<file path="config.mk">
export PLATFORM = asap7
export DESIGN_NAME = io_reg_responder
export DESIGN_NICKNAME = d
export VERILOG_FILES = /design/src/rtl/io_reg_responder.sv
export SDC_FILE = /design/constraint.sdc
export NUM_CORES = 2
export LEC_CHECK = 0
export ABC_AREA = 1
export BUFFER_PORTS_ARGS = -buffer_cell BUFx4_ASAP7_75t_R
export CAP_MARGIN = 40
export CORE_ASPECT_RATIO = 0.6
export CORE_MARGIN = 3
export CORE_UTILIZATION = 62
export CORNER = WC
export CTS_CLUSTER_SIZE = 12
export DETAILED_ROUTE_END_ITERATION = 8
export GPL_ROUTABILITY_DRIVEN = 0
export MAX_ROUTING_LAYER = M5
export PLACE_DENSITY_LB_ADDON = 0.1
export SLEW_MARGIN = 20
export SYNTH_ARGS = -nofsm -noshare
export SYNTH_HDL_FRONTEND = slang
export SYNTH_SLANG_ARGS = --single-unit
</file>
<file path="constraint.sdc">
# times in ps, capacitances in fF
create_clock -name iCLOCK -period 9790 [get_ports iCLOCK]
set_input_delay 1958 -clock iCLOCK [delete_from_list [all_inputs] [get_ports iCLOCK]]
set_output_delay 1958 -clock iCLOCK [all_outputs]
set_load 5 [all_outputs]
</file>
<file path="src/rtl/io_reg_responder.sv">
// Memory-mapped register responder: a 64-byte window holding 15 R/W registers
// and a free-running cycle counter, answered after a fixed, programmable latency.
module io_reg_responder #(
  parameter logic [31:0] BASE_ADDR   = 32'h0000_0000,
  parameter int unsigned WAIT_CYCLES = 1
) (
  input  logic        iCLOCK,
  input  logic        iRESET,
  input  logic        iIO_REQ,
  output logic        oIO_BUSY,
  input  logic [1:0]  iIO_ORDER,
  input  logic        iIO_RW,
  input  logic [31:0] iIO_ADDR,
  input  logic [31:0] iIO_DATA,
  output logic        oIO_VALID,
  output logic [31:0] oIO_DATA
);

  typedef enum logic [1:0] {ST_IDLE, ST_WAIT, ST_RESP} state_t;

  localparam logic [3:0] WAIT_LOAD = (WAIT_CYCLES == 0) ? 4'd0 : 4'(WAIT_CYCLES - 1);

  state_t      state_q;
  logic [3:0]  wait_cnt_q;
  logic        busy_q;
  logic        valid_q;
  logic [31:0] data_q;
  logic [31:0] rdata_q;
  logic [31:0] cycle_cnt_q;
  logic [31:0] regs_q [15];
  logic [31:0] regs_d [15];

  logic        hit;
  logic        accept;
  logic [3:0]  offset;
  logic [4:0]  lane_shift;
  logic [31:0] lane_mask;
  logic [31:0] sel_word;
  logic [31:0] rd_data;
  logic [31:0] wr_word;

  // NOTE: every variable gets a default at the top of always_comb so no path
  // leaves it unassigned, which would otherwise infer a latch.
  always_comb begin
    hit        = (iIO_ADDR[31:6] == BASE_ADDR[31:6]);
    offset     = iIO_ADDR[5:2];
    accept     = (state_q == ST_IDLE) && iIO_REQ && hit;
    lane_shift = '0;
    lane_mask  = '0;

    // Offset 0xF falls through to the counter; it never matches a register.
    sel_word = cycle_cnt_q;
    for (int i = 0; i < 15; i++) begin
      if (offset == 4'(i)) sel_word = regs_q[i];
    end

    case (iIO_ORDER)
      2'b00: begin
        lane_shift = {iIO_ADDR[1:0], 3'b000};
        lane_mask  = 32'h0000_00FF << lane_shift;
      end
      2'b01: begin
        lane_shift = {iIO_ADDR[1], 4'b0000};
        lane_mask  = 32'h0000_FFFF << lane_shift;
      end
      2'b10:   lane_mask = '1;
      default: lane_mask = '0;
    endcase

    rd_data = (sel_word & lane_mask) >> lane_shift;
    wr_word = iIO_DATA << lane_shift;

    for (int i = 0; i < 15; i++) begin
      regs_d[i] = regs_q[i];
      if (accept && !iIO_RW && (offset == 4'(i)))
        regs_d[i] = (regs_q[i] & ~lane_mask) | (wr_word & lane_mask);
    end
  end

  // NOTE: the register bank is plain flops, not a RAM macro, so it can and must
  // be cleared by reset along with the rest of the state.
  always_ff @(posedge iCLOCK or posedge iRESET) begin
    if (iRESET) begin
      state_q     <= ST_IDLE;
      wait_cnt_q  <= '0;
      busy_q      <= 1'b0;
      valid_q     <= 1'b0;
      data_q      <= '0;
      rdata_q     <= '0;
      cycle_cnt_q <= '0;
      for (int i = 0; i < 15; i++) regs_q[i] <= '0;
    end else begin
      // NOTE: non-blocking assignments keep every flop reading pre-edge values.
      cycle_cnt_q <= cycle_cnt_q + 32'd1;
      for (int i = 0; i < 15; i++) regs_q[i] <= regs_d[i];
      valid_q <= 1'b0;
      data_q  <= '0;

      case (state_q)
        ST_IDLE: begin
          if (accept) begin
            busy_q  <= 1'b1;
            rdata_q <= iIO_RW ? rd_data : '0;
            if (WAIT_CYCLES == 0) begin
              state_q <= ST_RESP;
              valid_q <= 1'b1;
              data_q  <= iIO_RW ? rd_data : '0;
            end else begin
              state_q    <= ST_WAIT;
              wait_cnt_q <= WAIT_LOAD;
            end
          end
        end
        ST_WAIT: begin
          if (wait_cnt_q == 4'd0) begin
            state_q <= ST_RESP;
            valid_q <= 1'b1;
            data_q  <= rdata_q;
          end else begin
            wait_cnt_q <= wait_cnt_q - 4'd1;
          end
        end
        ST_RESP: begin
          state_q <= ST_IDLE;
          busy_q  <= 1'b0;
        end
        default: state_q <= ST_IDLE;
      endcase
    end
  end

  assign oIO_BUSY  = busy_q;
  assign oIO_VALID = valid_q;
  assign oIO_DATA  = data_q;

endmodule

</file>
==> summary.txt <==
Outcome
  – Status: completed

STA
  – Ratio of final minimum period to clock period: 28.4%
  – Final Hold Vio Count: 0
  – Slew margin rel.: 21.2%
  – Final setup fails: 0
  – Actual slew at the worst max-slew pin: 252 ps
  – RSZ-0062 raised after global routing: no
  – Fmax: 360 MHz
  – Final min period: 2778 ps
  – Clock Skew: 17.0 ps
  – Fin. max-slew vios: 0
  – Setup TNS Final: 0 ps

Clock network
  – Clock latency on the worst-skew pair: 150 ps
  – CTS tree: done
  – Clk slew on worst S/H paths: 18 ps
  – Clock root cell: BUFx8
  – Htree depth: 2
  – CTS resizes: 0
  – CTS Buffer Depth: 3
  – CTS sink cnt: 584
  – # Post-CTS Setup Buffers: 0
  – CTS hold repair buffers: 0
  – TritonCTS buffer count: 54

Drt
  – WL M3: 4.83 mm
  – Final WL: 10.5 mm
  – WL M4: 1.61 mm
  – Max Used Layer: M5
  – Per-cell routed wire length: 2.53 µm
  – Vias per cell: 7.89
  – Remaining antenna violation count: 0
  – Number of remaining DRC errors: 0
  – Via count: 32800
  – M2 Routed Length: 3.82 mm
  – Pre-antenna DRT Iters: 4
  – Initial DRC count: 948

Logic synthesis
  – Share of the yosys chip area belonging to registers: 46.7%
  – Synth top area share: 46.7%
  – Post-synthesis adder-cell area fraction: 0%
  – Leading area contributor after synthesis: DFFASRHQNx1
  – Compound-Gate Fraction of Synth Area: 25.5%
  – Mapped Area: 474 µm²
  – Synth area leaders: DFFASRHQNx1 (47%), NOR2x1 (13%), AO21x1 (12%), AOI21x1 (8.1%), OAI21x1 (3.8%)
  – Post-synthesis simple-gate area fraction: 20.4%
  – Post-synth ARST share: 100%
  – Mapped Cells: 3393
  – Synth cell types: 29
  – Main synth FF type: DFFASRHQNx1
  – Synthesized flop and latch total: 584
  – YS warnings: 1
  – Largest family of logic cells by synthesized area: compound AO/OA/AOI/OAI gates
  – Avg Inst Size Synth: 0.140 µm²
  – XOR/XNOR Fraction of Synth Area: 0.982%

Cells and area
  – Sequential Area: 221 µm²
  – Fill cells: 3777
  – Fin nets: 4032
  – Multi-input combinational cell area: 222 µm²
  – Most frequent cells in the layout: NOR2x1 (704), AO21x1 (642), DFFASRHQNx1 (584), TIEHIx1 (584), AOI21x1 (330)
  – Area growth syn-to-layout: 10.7%
  – Most common cell after layout, fill and taps aside: NOR2x1
  – Antenna cells: 0
  – Final non-filler cell total: 4160
  – Share of layout cells above drive strength 1: 12.2%

Global route
  – Vias in the first global route: 28900
  – Largest net degree at the start of global routing: 89
  – Total gr overflow: 0
  – Tot GR Track Use: 13.9%
  – Global-route wire length before repair: 16.2 mm

Placed design
  – Dpl cells: 4070
  – Hpwl dp: 7.58 mm
  – Port Buf Inserts: 103

Critical path
  – Worst setup SP type: input pin
  – Crit. End Element: register
  – Crit path arrival time: 2880 ps
  – Worst Path Required: 9892 ps
  – Critical Path Start: iIO_ADDR[3]
  – R2R Path Start: state_q[0]
  – Crit path max fanout: 40
  – Crit path kind: input pin to register
  – Flop-to-flop setup slack: 8909 ps

Floorplan
  – Initial Util: 63.1%
  – CORE AREA: 751 µm²
  – Num rows: 78
  – Die area: 1140 µm²
  – Die Wd: 41.7 µm
  – IO Count: 104
  – Die Ht: 27.4 µm

Worst hold path
  – Worst Hold Class: register to register
  – Worst hold start: rdata_q[10]

Flow run
  – Max-cap violations: 0

Power and ir drop
  – Peak VDD IR: 0.136 mV
  – PD cells: 221 nW/µm²
  – Leakage: 5850 nW
==> critical path: stages <==
cell     delay (ps)
BUFx4            40
NOR2x1           17
BUFx5            89
INVx1           128
NOR2x1           28
BUFx2           112
INVx2           116
BUFx2           110
AOI21x1          37
AOI21x1          21
AOI21x1          30
AOI21x1          21
AOI21x1          29
OAI21x1          31
INVx1            30
AOI21x1          20
OAI21x1          24
==> report_power, final <==
part	switching, W	internal [W]	leakage (nW)
logic	0.00000967	0.00000463	3750
registers	0.0000000000104	0.0000456	1710
clock network	0.0000204	0.0000299	385
total	0.0000300	0.0000801	5850
==> path summary, 6_finish.rpt <==
kind,end,cells past startpoint
worst max-delay path,rdata_q[9],17
worst min-delay path,oIO_DATA[10],1
worst max register to register,regs_q[425],9
worst min register to register,oIO_DATA[10],1
max in group asynchronous,regs_q[400],9
min in group asynchronous,regs_q[99],2
==> stage by stage <==
step	setup WS (ps)	hold WS (ps)	area [µm²]	utilization, %	power, W
after detailed placement	6875	87.1	501	66.8	0.0000656
after global placement	6897	86.7	501	66.8	0.0000655
after floorplan	4958	81.5	499	-	0.0000659
final	7012	85.9	524	69.9	0.000116
after CTS	7026	85.1	519	69.1	0.000116
after global routing	6984	87.1	524	69.9	0.000119
==> synthesized netlist by cell type, drive strengths merged, types with 9 or more instances <==
cell type  count
NOR2         710
AO21         642
DFFASRHQN    584
AOI21        330
INV          267
BUF          245
OAI21        154
AND2         129
AND3          67
NAND2         65
OA21          50
OR3           34
NAND3         32
XOR2          29
OR4           20
AO32           9
OA211          9
==> sequential cells by signal, summed over array words and instances, names as in the netlist <==
name and cells:
cycle_cnt_q 32, oIO_BUSY 1, oIO_DATA 32, oIO_VALID 1, rdata_q 32, regs_q 480
state_q 2, wait_cnt_q 4
==> cell families (layout without fill, tap and decap cells) <==
family                 after synthesis  after routing
XOR/XNOR                            29             29
flip-flops                         584            584
AO/OA/AOI/OAI                     1203           1203
other                                1            584
buffers and inverters              512            500
AND/OR/NAND/NOR                   1064           1064
==> cell type report <==
type	instances	share of cell area (%)
Inverter	267	2.30
Multi-Input combinational cell	2296	42.4
Timing Repair Buffer	175	3.73
Sequential cell	584	42.2
Tap cell	196	1.09
Tie cell	584	4.87
Clock buffer	57	3.35
Clock inverter	1	0.0139
==> layer usage <==
layer / track usage, % / vias up
M7: - / -
M6: - / 0
M5: 2.07 / 0
M4: 3.42 / 258
M3: 19.7 / 2646
M2: 27.5 / 18300
M1: - / 11700
Power figures use the tool's default switching activity.
